File: src/rtl/keypad_pkg.sv
// keypad_pkg: key codes and state encoding shared by the keypad countdown controller
package keypad_pkg;
  localparam logic [4:0] KEY_NONE  = 5'h1F;
  localparam logic [4:0] KEY_CLEAR = 5'h1E;
  localparam logic [4:0] KEY_ARM   = 5'h1C;
  localparam logic [4:0] KEY_RUN   = 5'h18;
  typedef enum logic [2:0] {
    LOCK  = 3'd0,
    IDLE  = 3'd1,
    ENTRY = 3'd2,
    RUN   = 3'd3,
    DONE  = 3'd4,
    ERR   = 3'd5,
    PAUSE = 3'd6
  } state_t;
  function automatic logic is_digit(logic [4:0] k);
    return k <= 5'h09;
  endfunction
endpackage

File: src/rtl/bcd_decrement.sv
// bcd_decrement: combinational multi-digit BCD minus one with borrow between digits
module bcd_decrement #(
  parameter int DIGITS = 2
) (
  input  logic [4*DIGITS-1:0] value,
  output logic [4*DIGITS-1:0] result
);
  logic [DIGITS-1:0] borrow;
  for (genvar i = 0; i < DIGITS; i++) begin : g_dig
    if (i == 0) begin : g_lsd
      assign borrow[i] = 1'b1;
    end else begin : g_up
      assign borrow[i] = borrow[i-1] && value[4*(i-1) +: 4] == 4'd0;
    end
    assign result[4*i +: 4] = !borrow[i] ? value[4*i +: 4] :
                              value[4*i +: 4] == 4'd0 ? 4'd9 : value[4*i +: 4] - 4'd1;
  end
endmodule

File: src/rtl/keypad_countdown_ctrl.sv
// keypad_countdown_ctrl: keypad BCD entry, divided countdown and idle lockout
// Define KEYPAD_PAUSE_EN to let RUN toggle between RUN and PAUSE.
module keypad_countdown_ctrl
  import keypad_pkg::*;
#(
  parameter int DIGITS     = 2,
  parameter int TICK_DIV   = 50,
  parameter int IDLE_LIMIT = 500
) (
  input  logic                clk,
  input  logic                rst_n,
  input  logic [4:0]          in,
  output logic [4*DIGITS-1:0] value,
  output logic                lock,
  output logic                running,
  output logic                err,
  output logic                done
);
  localparam int W  = 4 * DIGITS;
  localparam int TW = $clog2(TICK_DIV);
  localparam int IW = $clog2(IDLE_LIMIT + 1);
  localparam logic [W-1:0] NINES = {DIGITS{4'h9}};
  state_t state, nstate;
  logic [W-1:0] nvalue, dec;
  logic [4:0] prev;
  logic [TW-1:0] tick, ntick;
  logic [IW-1:0] idle, nidle;
  logic ndone, press, wrap, top_busy;
  bcd_decrement #(.DIGITS(DIGITS)) u_dec (.value(value), .result(dec));
  assign press    = in != KEY_NONE && prev == KEY_NONE;
  assign wrap     = tick == TW'(TICK_DIV - 1);
  assign top_busy = value[W-1 -: 4] != 4'd0;
  assign lock     = state == LOCK;
  assign err      = state == ERR;
  assign running  = state == RUN || state == PAUSE;
  always_comb begin
    nstate = state;
    nvalue = value;
    ntick  = tick;
    ndone  = 1'b0;
    nidle  = in == KEY_NONE && state inside {IDLE, ENTRY, DONE, ERR} ? idle + 1'b1 : '0;
    case (state)
      LOCK: if (press && in == KEY_ARM) begin
        nstate = IDLE;
        nvalue = '0;
      end
      IDLE, ENTRY, DONE: if (press && is_digit(in)) begin
        nstate = top_busy ? ERR : ENTRY;
        nvalue = top_busy ? NINES : W'({value, in[3:0]});
      end else if (press && in == KEY_CLEAR) begin
        nstate = IDLE;
        nvalue = '0;
      end else if (press && in == KEY_RUN) begin
        nstate = value == '0 ? DONE : RUN;
        ndone  = value == '0;
        ntick  = '0;
      end
      // CLEAR outranks a decrement landing on the same edge
      RUN: if (press && in == KEY_CLEAR) begin
        nstate = IDLE;
        nvalue = '0;
      end
`ifdef KEYPAD_PAUSE_EN
      else if (press && in == KEY_RUN) nstate = PAUSE;
`endif
      else begin
        ntick = wrap ? '0 : tick + 1'b1;
        if (wrap) begin
          nvalue = dec;
          nstate = dec == '0 ? DONE : RUN;
          ndone  = dec == '0;
        end
      end
`ifdef KEYPAD_PAUSE_EN
      PAUSE: if (press && in == KEY_CLEAR) begin
        nstate = IDLE;
        nvalue = '0;
      end else if (press && in == KEY_RUN) nstate = RUN;
`endif
      ERR: if (press && in == KEY_CLEAR) begin
        nstate = IDLE;
        nvalue = '0;
      end
      default: begin
        nstate = LOCK;
        nvalue = '0;
      end
    endcase
    if (nidle == IW'(IDLE_LIMIT)) begin
      nstate = LOCK;
      nvalue = '0;
      nidle  = '0;
    end
  end
  always_ff @(posedge clk) begin
    if (!rst_n) begin
      state <= LOCK;
      value <= '0;
      prev  <= KEY_NONE;
      tick  <= '0;
      idle  <= '0;
      done  <= 1'b0;
    end else begin
      state <= nstate;
      value <= nvalue;
      prev  <= in;
      tick  <= ntick;
      idle  <= nidle;
      done  <= ndone;
    end
  end
endmodule
File: config.mk
export PLATFORM = asap7
export DESIGN_NAME = keypad_countdown_ctrl
export DESIGN_NICKNAME = d
export VERILOG_FILES = /design/src/rtl/keypad_pkg.sv /design/src/rtl/bcd_decrement.sv /design/src/rtl/keypad_countdown_ctrl.sv
export SDC_FILE = /design/constraint.sdc
export NUM_CORES = 1
export LEC_CHECK = 0
export BUFFER_PORTS_ARGS = -buffer_cell BUFx4_ASAP7_75t_R
export CORE_MARGIN = 2
export CORE_UTILIZATION = 60
export CORNER = WC
export CTS_BUF_LIST = BUFx8_ASAP7_75t_R BUFx16f_ASAP7_75t_R
export DETAILED_ROUTE_END_ITERATION = 6
export HOLD_SLACK_MARGIN = 15.0
export PLACE_DENSITY = 0.86
export RECOVER_POWER = 50
export SLEW_MARGIN = 20
export SYNTH_ARGS = -nofsm -noshare
export SYNTH_HDL_FRONTEND = slang
export SYNTH_SLANG_ARGS = --single-unit
export TNS_END_PERCENT = 1
File: constraint.sdc
# times in ps, capacitances in fF
create_clock -name clk -period 730 [get_ports clk]
set_clock_uncertainty 10 [all_clocks]
set_input_delay 182.5 -clock clk [delete_from_list [all_inputs] [get_ports clk]]
set_output_delay 182.5 -clock clk [all_outputs]
set_load 2 [all_outputs]
==> impl_metrics.tcl, run 1 <==
set metrics [dict create \
    clockBufferDepth 2 \
    grt_pass1_vias 2018 \
    finalSetupViolations 0 \
    synthDistinctLibCells 32 \
    grt_overflow 0 \
    max_stage_delay_ps 109 \
    cp_top_family "simple AND/OR/NAND/NOR gates" \
    ir_drop_mv 1.66 \
    post_cts_resized 0 \
    netlist_area_um2 30.6 \
    diodes 0 \
    hold_class "reg2reg" \
    wire_per_inst_um 1.85 \
    cts_root_buf "BUFx8" \
    post-route-period-util_pct 78.9 \
    maxCapViolCount 0 \
    cellLeakagePower_nw 449 \
    grt_max_degree 15 \
    num_rows 25 \
    critPathLaunch "idle[0]" \
    clock_latency_ps 67 \
    hold_viol_final 0 \
    cp_num_buf_inv 0 \
    finish.utilization_pct 70.4 \
    ys_seq_area_share_pct 30.5 \
    critPathLaunchType "flip-flop" \
    ys_seq_elements 32 \
    boundaryPins 19 \
    clk_pin_slew_ps 22 \
    worstHoldPathCells 1 \
    start_util_pct 64.1 \
    rsz0062_at_grt "false" \
    syn2layout_area_growth_pct 9.82 \
    vias_per_cell 7.50 \
    die-area_um2 124 \
    final_common_cell "DFFHQNx1" \
    slew_headroom_pct 53.6 \
    cp.required_ps 770 \
    wirelength_um 580 \
    syn_nets 260 \
    min_period_ps 576 \
    worst-path-stages 6 \
    timing_worst_setup_path_type "reg2reg" \
    portBuffers 18 \
    core_area_um2 47.7 \
    layout-drive-gt1-share_pct 30.3 \
    die-width_um 11.1 \
    path_cells "OR5x1 -> OR3x1 -> AND5x1 -> AOI21x1 -> AND4x1 -> AND3x1" \
    synth_ff_type "DFFHQNx1" \
    yosysWarnings 1 \
    drc 0 \
    arrival_ps 616 \
    final_nets 270 \
    detail_route.iter0.violations 108 \
    min_from "tick[3]" \
    r2r-start "idle[0]" \
    status "complete, no violations" \
    gp_congestion 0.536 \
    power_density_nw_per_um2 5450 \
    worst_pin_slew_ps 149 \
    final_cell_mix "32 x DFFHQNx1, 27 x INVx1, 27 x NAND2x1" \
    cp_max_fo 14 \
    cts_tree "done" \
    clock_sinks 32 \
    drv_slew 0 \
    drtPass1Iterations 4 \
    syn_inst 253 \
    slowest_stage "DFFHQNx1" \
    syn_area_per_cell_um2 0.121 \
    dp_hpwl_um 446 \
    htreeDepth 2 \
    postCtsSetupRepairBufs 0 \
    die_h_um 11.1 \
    fmax_mhz 1740 \
    detail-route-antenna-nets 0 \
    end_kind "flip-flop" \
    fin_tns_setup_ps 0 \
    async_reset_ff_share_pct 0 \
    grt_usage_pct 5.79 \
    cts_hold_buf 0 \
    grt_pass1_wl_um 939 \
    r2r_cells 6 \
    numCtsBuffers 5 \
    vias 2356 \
]
==> layout make-up <==
type                       instances  area (um2)
clock buffer                       5       0.875
sequential                        32        9.33
tap                               50        1.46
clock inverter                     3       0.175
timing repair buffer              19        1.91
multi-input combinational        179        18.7
inverter                          26        1.14
fill                             260        14.2
==> per-stage QoR <==
step	hold slack (ps)	area [um2]	worst slack (ps)	power, W	cells
2_1_floorplan	78.7	30.6	168	0.000144	253
3_3_place_gp	83.2	32.5	136	0.000149	306
6_report	85.6	33.6	154	0.000183	314
3_5_place_dp	86.1	32.5	131	0.000149	306
5_1_grt	90.0	33.6	137	0.000188	314
4_1_cts	85.6	33.6	158	0.000182	314
==> registers in the layout, summed over array words and instances, names as in the netlist <==
register and cells:
idle 9, done 1, value 8, prev 5
tick 6, state 3
==> logic make-up after synthesis <==
kind of cell,synth area share (%)
AND/OR/NAND/NOR,34.0
flip-flops,30.5
XOR/XNOR,4.72
AO/OA/AOI/OAI,22.4
buffers and inverters,8.34
==> final timing paths <==
check | end | slack, ps
setup / recovery | idle[7] | 154
setup reg to reg | idle[7] | 154
hold / removal | tick[3] | 86
hold reg to reg | tick[3] | 86
==> report_power, final <==
group / switching [W] / leakage, nW / internal [W]
sequential: 0.00000625 / 85.0 / 0.0000464
clock: 0.0000152 / 18.6 / 0.0000191
combinational: 0.0000475 / 345 / 0.0000482
==> per-layer routing <==
metal	GRT usage, %	routed length [um]	vias up
M4	1.95	74	17
M2	13.4	220	1241
M6	0	0	0
M5	1.60	10	0
M7	0	0	-
M1	-	-	918
M3	11.1	273	180
==> worst reg2reg max path: cells and delay by family (launching register included) <==
| kind | cells | stage delay [ps] |
|---|---|---|
| compound gates | 1 | 71 |
| flops | 1 | 109 |
| simple gates | 5 | 369 |
==> synthesized netlist by cell type, drive strengths merged, types with 7 or more instances <==
cell / count / area, um2
OR3: 9 / 0.802
BUF: 16 / 1.41
OA211: 7 / 0.816
AND2: 19 / 1.66
AO21: 9 / 0.787
OAI21: 7 / 0.816
AO32: 9 / 1.05
AND3: 20 / 1.76
NAND2: 27 / 2.36
AOI21: 7 / 0.816
OA21: 11 / 1.12
DFFHQN: 32 / 9.33
NOR2: 8 / 0.700
INV: 26 / 1.14
No activity file was read; power rests on OpenSTA's default activity.
==> run 2, diff against run 1 <==
- ABC_AREA: not set -> 1
- CORE_UTILIZATION: 60 -> 55
- PLACE_DENSITY: 0.86 -> 0.82
- clock period: 730 -> 490 ps (I/O delays scaled with it)
==> run 2 against run 1 <==
Net effect: sequential power is 30% higher; final cell count grew 38%; total power is 12% higher; via count is 14% higher; flip-flop and latch count stayed put; clock-buffer cell count grew 1; first-iteration DRC count shrank 38%; sequential share of layout area is 7.1 points lower; largest power group unchanged; highest routed layer unchanged.
==> impl_metrics.tcl, run 2 <==
set metrics [dict create \
    place_inst 419 \
    rsz0062_at_grt "false" \
    netlist_area_um2 38.3 \
    syn_inst 317 \
    die-area_um2 152 \
    fill_cells 324 \
    grt_pass1_wl_um 1140 \
    timing_worst_setup_path_type "reg2out" \
    detail_route.iter0.violations 67 \
    wirelength_um 700 \
    min_from "tick[4]" \
    synth_simple_gate_area_share_pct 38.7 \
    whs_endpoint "tick[4]" \
    synth_comb_area_leader "simple AND/OR/NAND/NOR gates" \
    gp_congestion 0.605 \
    boundaryPins 19 \
    num_rows 30 \
    yosysWarnings 1 \
    largest_reg_flops 9 \
    syn_area_per_cell_um2 0.121 \
    ys_top_cells_by_count "46 x INVx1, 43 x NAND2x1, 36 x AOI21x1" \
    cellLeakagePower_nw 650 \
    swShare_pct 36.9 \
    final_common_cell "INVx1" \
    post-route-period-util_pct 97.7 \
    hold_class "reg2reg" \
    finish.utilization_pct 67.6 \
    async_reset_ff_share_pct 0 \
    core_area_um2 66.9 \
    layout-drive-gt1-share_pct 34.4 \
    intPower_w 0.000128 \
    wire_per_inst_um 1.62 \
    reg_top3 "idle (9), value (8), tick (6)" \
    p_seq_share_pct 33.6 \
    detail-route-antenna-nets 0 \
    synthDistinctLibCells 31 \
    diodes 0 \
    final_cell_mix "45 x INVx1, 42 x NAND2x1, 37 x AOI21x1" \
    cts_root_buf "BUFx8" \
    vias_per_cell 6.20 \
    cts_hold_buf 0 \
    drv_slew 0 \
    drtPass1Iterations 4 \
    finalSetupViolations 0 \
    ir_drop_mv 1.61 \
    worst_pin_slew_ps 123 \
    r2r-start "state[2]" \
    fin_area_um2 45.2 \
    end_kind "output pin" \
    r2r_slack_ps 18 \
    r2r_cells 10 \
    dpl_cell_area_um2 43.3 \
    synth_area_leaders "DFFHQNx1 24%, AOI21x1 11%, NAND2x1 9.8%" \
    clock_sinks 32 \
    fmax_mhz 2090 \
    clockBufferDepth 2 \
    syn2layout_area_growth_pct 18.0 \
    synth_compound_gate_area_share_pct 24.1 \
    arrival_ps 346 \
    place_ws_ps -1.75 \
    portBuffers 18 \
    ys_seq_area_share_pct 24.3 \
    hold_viol_final 0 \
    synth_area_leader_cell "DFFHQNx1" \
    power_density_nw_per_um2 4520 \
    start_util_pct 57.3 \
    numCtsBuffers 5 \
    cp.required_ps 358 \
    critPathLaunchType "flip-flop" \
    htreeDepth 2 \
    drc 0 \
    grt_pass1_vias 2552 \
    grt_overflow 0 \
    min_period_ps 479 \
    synth_ff_type "DFFHQNx1" \
    die_h_um 12.3 \
    cp_max_fo 4 \
    syn_nets 324 \
    synthAdderAreaFrac_pct 0 \
    final_cell_count_no_fill 432 \
    clock_latency_ps 67 \
    worstHoldPathCells 1 \
    yosysTopAreaCellShare_pct 24.3 \
    dp_hpwl_um 551 \
    comb_power_share_pct 39.2 \
    fin_tns_setup_ps 0 \
    p_switching_w 0.0000755 \
    status "complete, no violations" \
    die-width_um 12.3 \
    vias 2678 \
    final_nets 378 \
    fin_ws_ps 11.5 \
    grt_max_degree 12 \
    largest-register "idle" \
    r2r_end "value[4]" \
    cts_tree "done" \
    synthXorXnorAreaFrac_pct 1.67 \
    grt_usage_pct 5.61 \
    maxCapViolCount 0 \
    slew_headroom_pct 61.7 \
    ys_seq_elements 32 \
    clk_pin_slew_ps 22 \
    synth_most_common_cell "INVx1" \
    power_frac_clock_pct 27.2 \
]
-- run 2: cell types whose count changed after synthesis, moves of 7 or more --
cell and change:
NOR2x1 +19, AOI21x1 +29, AND2x2 -10, NOR2x2 +21
NAND3x1 +11, AO32x1 -9, OA211x2 -7, OAI21x1 +13
AND3x1 -11, NAND2x1 +16, INVx1 +20, BUFx2 -7
-- run 2: worst max path at each step --
stage          slack, ps  endpoint     start  cells after the start
2_1_floorplan         20  state[0]  state[0]                      9
3_3_place_gp         0.8  value[4]     in[0]                     11
3_5_place_dp          -2  value[4]     in[0]                     11
4_1_cts             -0.9      lock  state[2]                      5
5_1_grt                2  value[6]  state[2]                     10
6_report              11      lock  state[2]                      5
-- run 2: metrics by stage --
step	hold WS, ps	total power (W)
6_report	79.3	0.000204
5_1_grt	82.4	0.000210
4_1_cts	76.5	0.000200
3_5_place_dp	76.1	0.000145
3_3_place_gp	75.0	0.000144
2_1_floorplan	72.3	0.000129
-- run 2: area by class of cell --
class                   count  area [um2]  share of cell area (%)
clock buffers               6        1.05                    2.32
clock inverters             2       0.117                   0.258
multi-input cells         221        25.1                    55.4
inverters                  52        2.48                    5.48
flip-flops and latches     32        9.35                    20.7
repair buffers             59        5.41                    12.0
well taps                  60        1.75                    3.87
-- run 2: cell families after synthesis --
logic type             count (synthesis)
flip-flops                            32
AND/OR/NAND/NOR                      137
AO/OA/AOI/OAI                         79
buffers and inverters                 65
XOR/XNOR                               4
-- run 2: power by group through the flow --
| stage | clock network (W) | logic (W) | registers (W) |
|---|---|---|---|
| floorplan | 0 | 0.0000593 | 0.0000702 |
| global placement | 0 | 0.0000738 | 0.0000705 |
| detailed placement | 0 | 0.0000748 | 0.0000706 |
| CTS | 0.0000558 | 0.0000761 | 0.0000685 |
| global route | 0.0000575 | 0.0000832 | 0.0000689 |
| finish | 0.0000555 | 0.0000800 | 0.0000687 |
-- run 2: worst max-delay path, stage by stage, from the launching register on --
cell,delay [ps]
DFFHQNx1,108
BUFx3,50
BUFx2,34
NAND2x2,28
INVx1,16
BUFx4,42
-- run 2: layer usage --
layer	track usage [%]	wire, um
M7	0	0
M6	0	0
M5	1.67	22
M4	1.63	53
M3	12.1	371
M2	11.6	253
-- run 2: repair_timing --
action	CTS	global route
endpoints found under the setup margin	3	11
cloned	0	1
gates resized for setup	4	7
setup buffers	4	0
pin swaps	0	1
==> run 3, diff against run 2 <==
- SETUP_SLACK_MARGIN: not set -> 20.0
==> run 3 against run 2 <==
Net effect: sequential power fell by 3.1%; fmax rose by 3.1%; non-clock buffer count rose by 8; clock power fell by 2%; final cell count rose by 1.9%; critical path type is now reg2reg; critical endpoint is now value[7]; highest routed layer unchanged.
==> impl_metrics.tcl, run 3 (synthesis results as in run 2) <==
set metrics [dict create \
    grt_max_degree 12 \
    boundaryPins 19 \
    die-width_um 12.3 \
    syn2layout_area_growth_pct 20.1 \
    dr_wl_m4_um 59 \
    final_nets 386 \
    r2r_end "value[7]" \
    cp_top_family "buffers and inverters" \
    die-area_um2 152 \
    fin_ws_ps 26.0 \
    post-route-period-util_pct 94.7 \
    rsz0062_at_grt "true" \
    drv_slew 0 \
    top_usage_layer "M2" \
    hold_class "reg2reg" \
    cp_max_fo 6 \
    clock_latency_ps 66 \
    portBuffers 18 \
    layout-drive-gt1-share_pct 35.5 \
    critPathLaunchType "flip-flop" \
    clk_pin_slew_ps 21 \
    dp_hpwl_um 561 \
    cts_hold_buf 0 \
    r2r_slack_ps 26 \
    vias_per_cell 6.17 \
    final_cell_mix "47 x INVx1, 41 x NAND2x1, 37 x AOI21x1" \
    arrival_ps 502 \
    detail_route.iter0.violations 65 \
    fmax_mhz 2160 \
    drc 0 \
    hold_ws_ps 78.7 \
    detail-route-antenna-nets 0 \
    slowest_stage "DFFHQNx1" \
    timing_worst_setup_path_type "reg2reg" \
    cp.required_ps 528 \
    worstHoldPathCells 1 \
    power_density_nw_per_um2 4630 \
    gr-usage-m2_pct 12.7 \
    cts_root_buf "BUFx8" \
    max_stage_delay_ps 85 \
    cts_tree "done" \
    status "complete, no violations" \
    vias 2716 \
    slew_headroom_pct 63.5 \
    fill_cells 323 \
    gp_congestion 0.596 \
    die_h_um 12.3 \
    maxCapViolCount 0 \
    diodes 0 \
    m4_usage_pct 1.58 \
    regArea_um2 9.33 \
    grtUsagem3_pct 12.6 \
    multiInputGateArea_um2 25.1 \
    hold_viol_final 0 \
    min_period_ps 464 \
    finalPower_w 0.000213 \
    r2r_cells 10 \
    r2r-start "state[1]" \
    start_util_pct 57.3 \
    min_from "tick[4]" \
    wire_per_inst_um 1.61 \
    num_rows 30 \
    core_area_um2 66.9 \
    whs_endpoint "tick[4]" \
    worst_pin_slew_ps 117 \
    grt_overflow 0 \
    finalSetupViolations 0 \
    largest_reg_flops 9 \
    largest-register "idle" \
    m3_length_um 369 \
    cellLeakagePower_nw 675 \
    path_cells "BUFx3 -> BUFx3 -> AND3x2 -> OAI21x1 -> INVx4 -> AND2x4 -> NAND3x1 -> OAI21x1 -> BUFx10 -> NOR2x2" \
    end_kind "flip-flop" \
    clockBufferDepth 2 \
    drt-m2-wl_um 254 \
    ir_drop_mv 1.51 \
    cp_num_buf_inv 4 \
    place_ws_ps -4.16 \
    drtPass1Iterations 4 \
    grt_pass1_wl_um 1190 \
    clock_sinks 32 \
    htreeDepth 2 \
    numCtsBuffers 5 \
    grt_pass1_vias 2663 \
    final_common_cell "INVx1" \
    wirelength_um 707 \
    reg_top3 "idle (9), value (8), tick (6)" \
    grt_usage_pct 5.96 \
]
-- run 3: changes by cell type in the layout (fill, tap and decap cells not counted), moves of 2 or more --
| cell | delta |
|---|---|
| INVx2 | -3 |
| INVx1 | +2 |
| BUFx3 | +2 |
| BUFx2 | +4 |
-- run 3: layout make-up --
cell class                      count  share of cell area, %
Sequential cell                    32                   20.3
Tap cell                           60                   3.80
Timing Repair Buffer               67                   13.4
Clock buffer                        6                   2.28
Multi-Input combinational cell    221                   54.6
Inverter                           52                   5.42
Clock inverter                      2                  0.190
-- run 3: where the power goes --
group | internal, W | switching, W | total, W
Clock | 0.0000330 | 0.0000214 | 0.0000544
Combinational | 0.0000368 | 0.0000548 | 0.0000922
Sequential | 0.0000650 | 0.00000154 | 0.0000666
Total | 0.000135 | 0.0000777 | 0.000213
-- run 3: repair_timing --
action | CTS | global route
endpoints found under the setup margin | 25 | 21
resized for setup | 16 | 4
gates cloned | 2 | 0
setup buffers | 5 | 7
pin swaps | 3 | 7
-- run 3: worst max-delay path by stage --
stage / slack (ps) / startpoint / cells after the start / to
global placement: 0.3 / in[2] / 10 / idle[0]
detailed placement: -4 / state[0] / 9 / tick[3]
floorplan: 21 / state[0] / 10 / state[0]
finish: 26 / state[1] / 10 / value[7]
global route: 8 / state[1] / 11 / value[7]
CTS: 18 / state[1] / 10 / state[0]
-- run 3: metrics by stage --
stage | setup TNS (ps) | cells | cell area, um2 | util (%)
3_3_place_gp | 0 | 418 | 43.1 | 64.5
2_1_floorplan | 0 | 317 | 38.3 | -
5_1_grt | 0 | 440 | 46.0 | 68.8
6_report | 0 | 440 | 46.0 | 68.8
3_5_place_dp | -5.34 | 418 | 43.1 | 64.5
4_1_cts | 0 | 433 | 45.4 | 67.9
-- run 3: routing by layer --
layer  part of all wire, %  up-vias
M3                      52      130
M2                      36     1433
M4                     8.3       25
M5                     3.3        0
M6                       0        0
M1                       -     1128
M7                       0        -
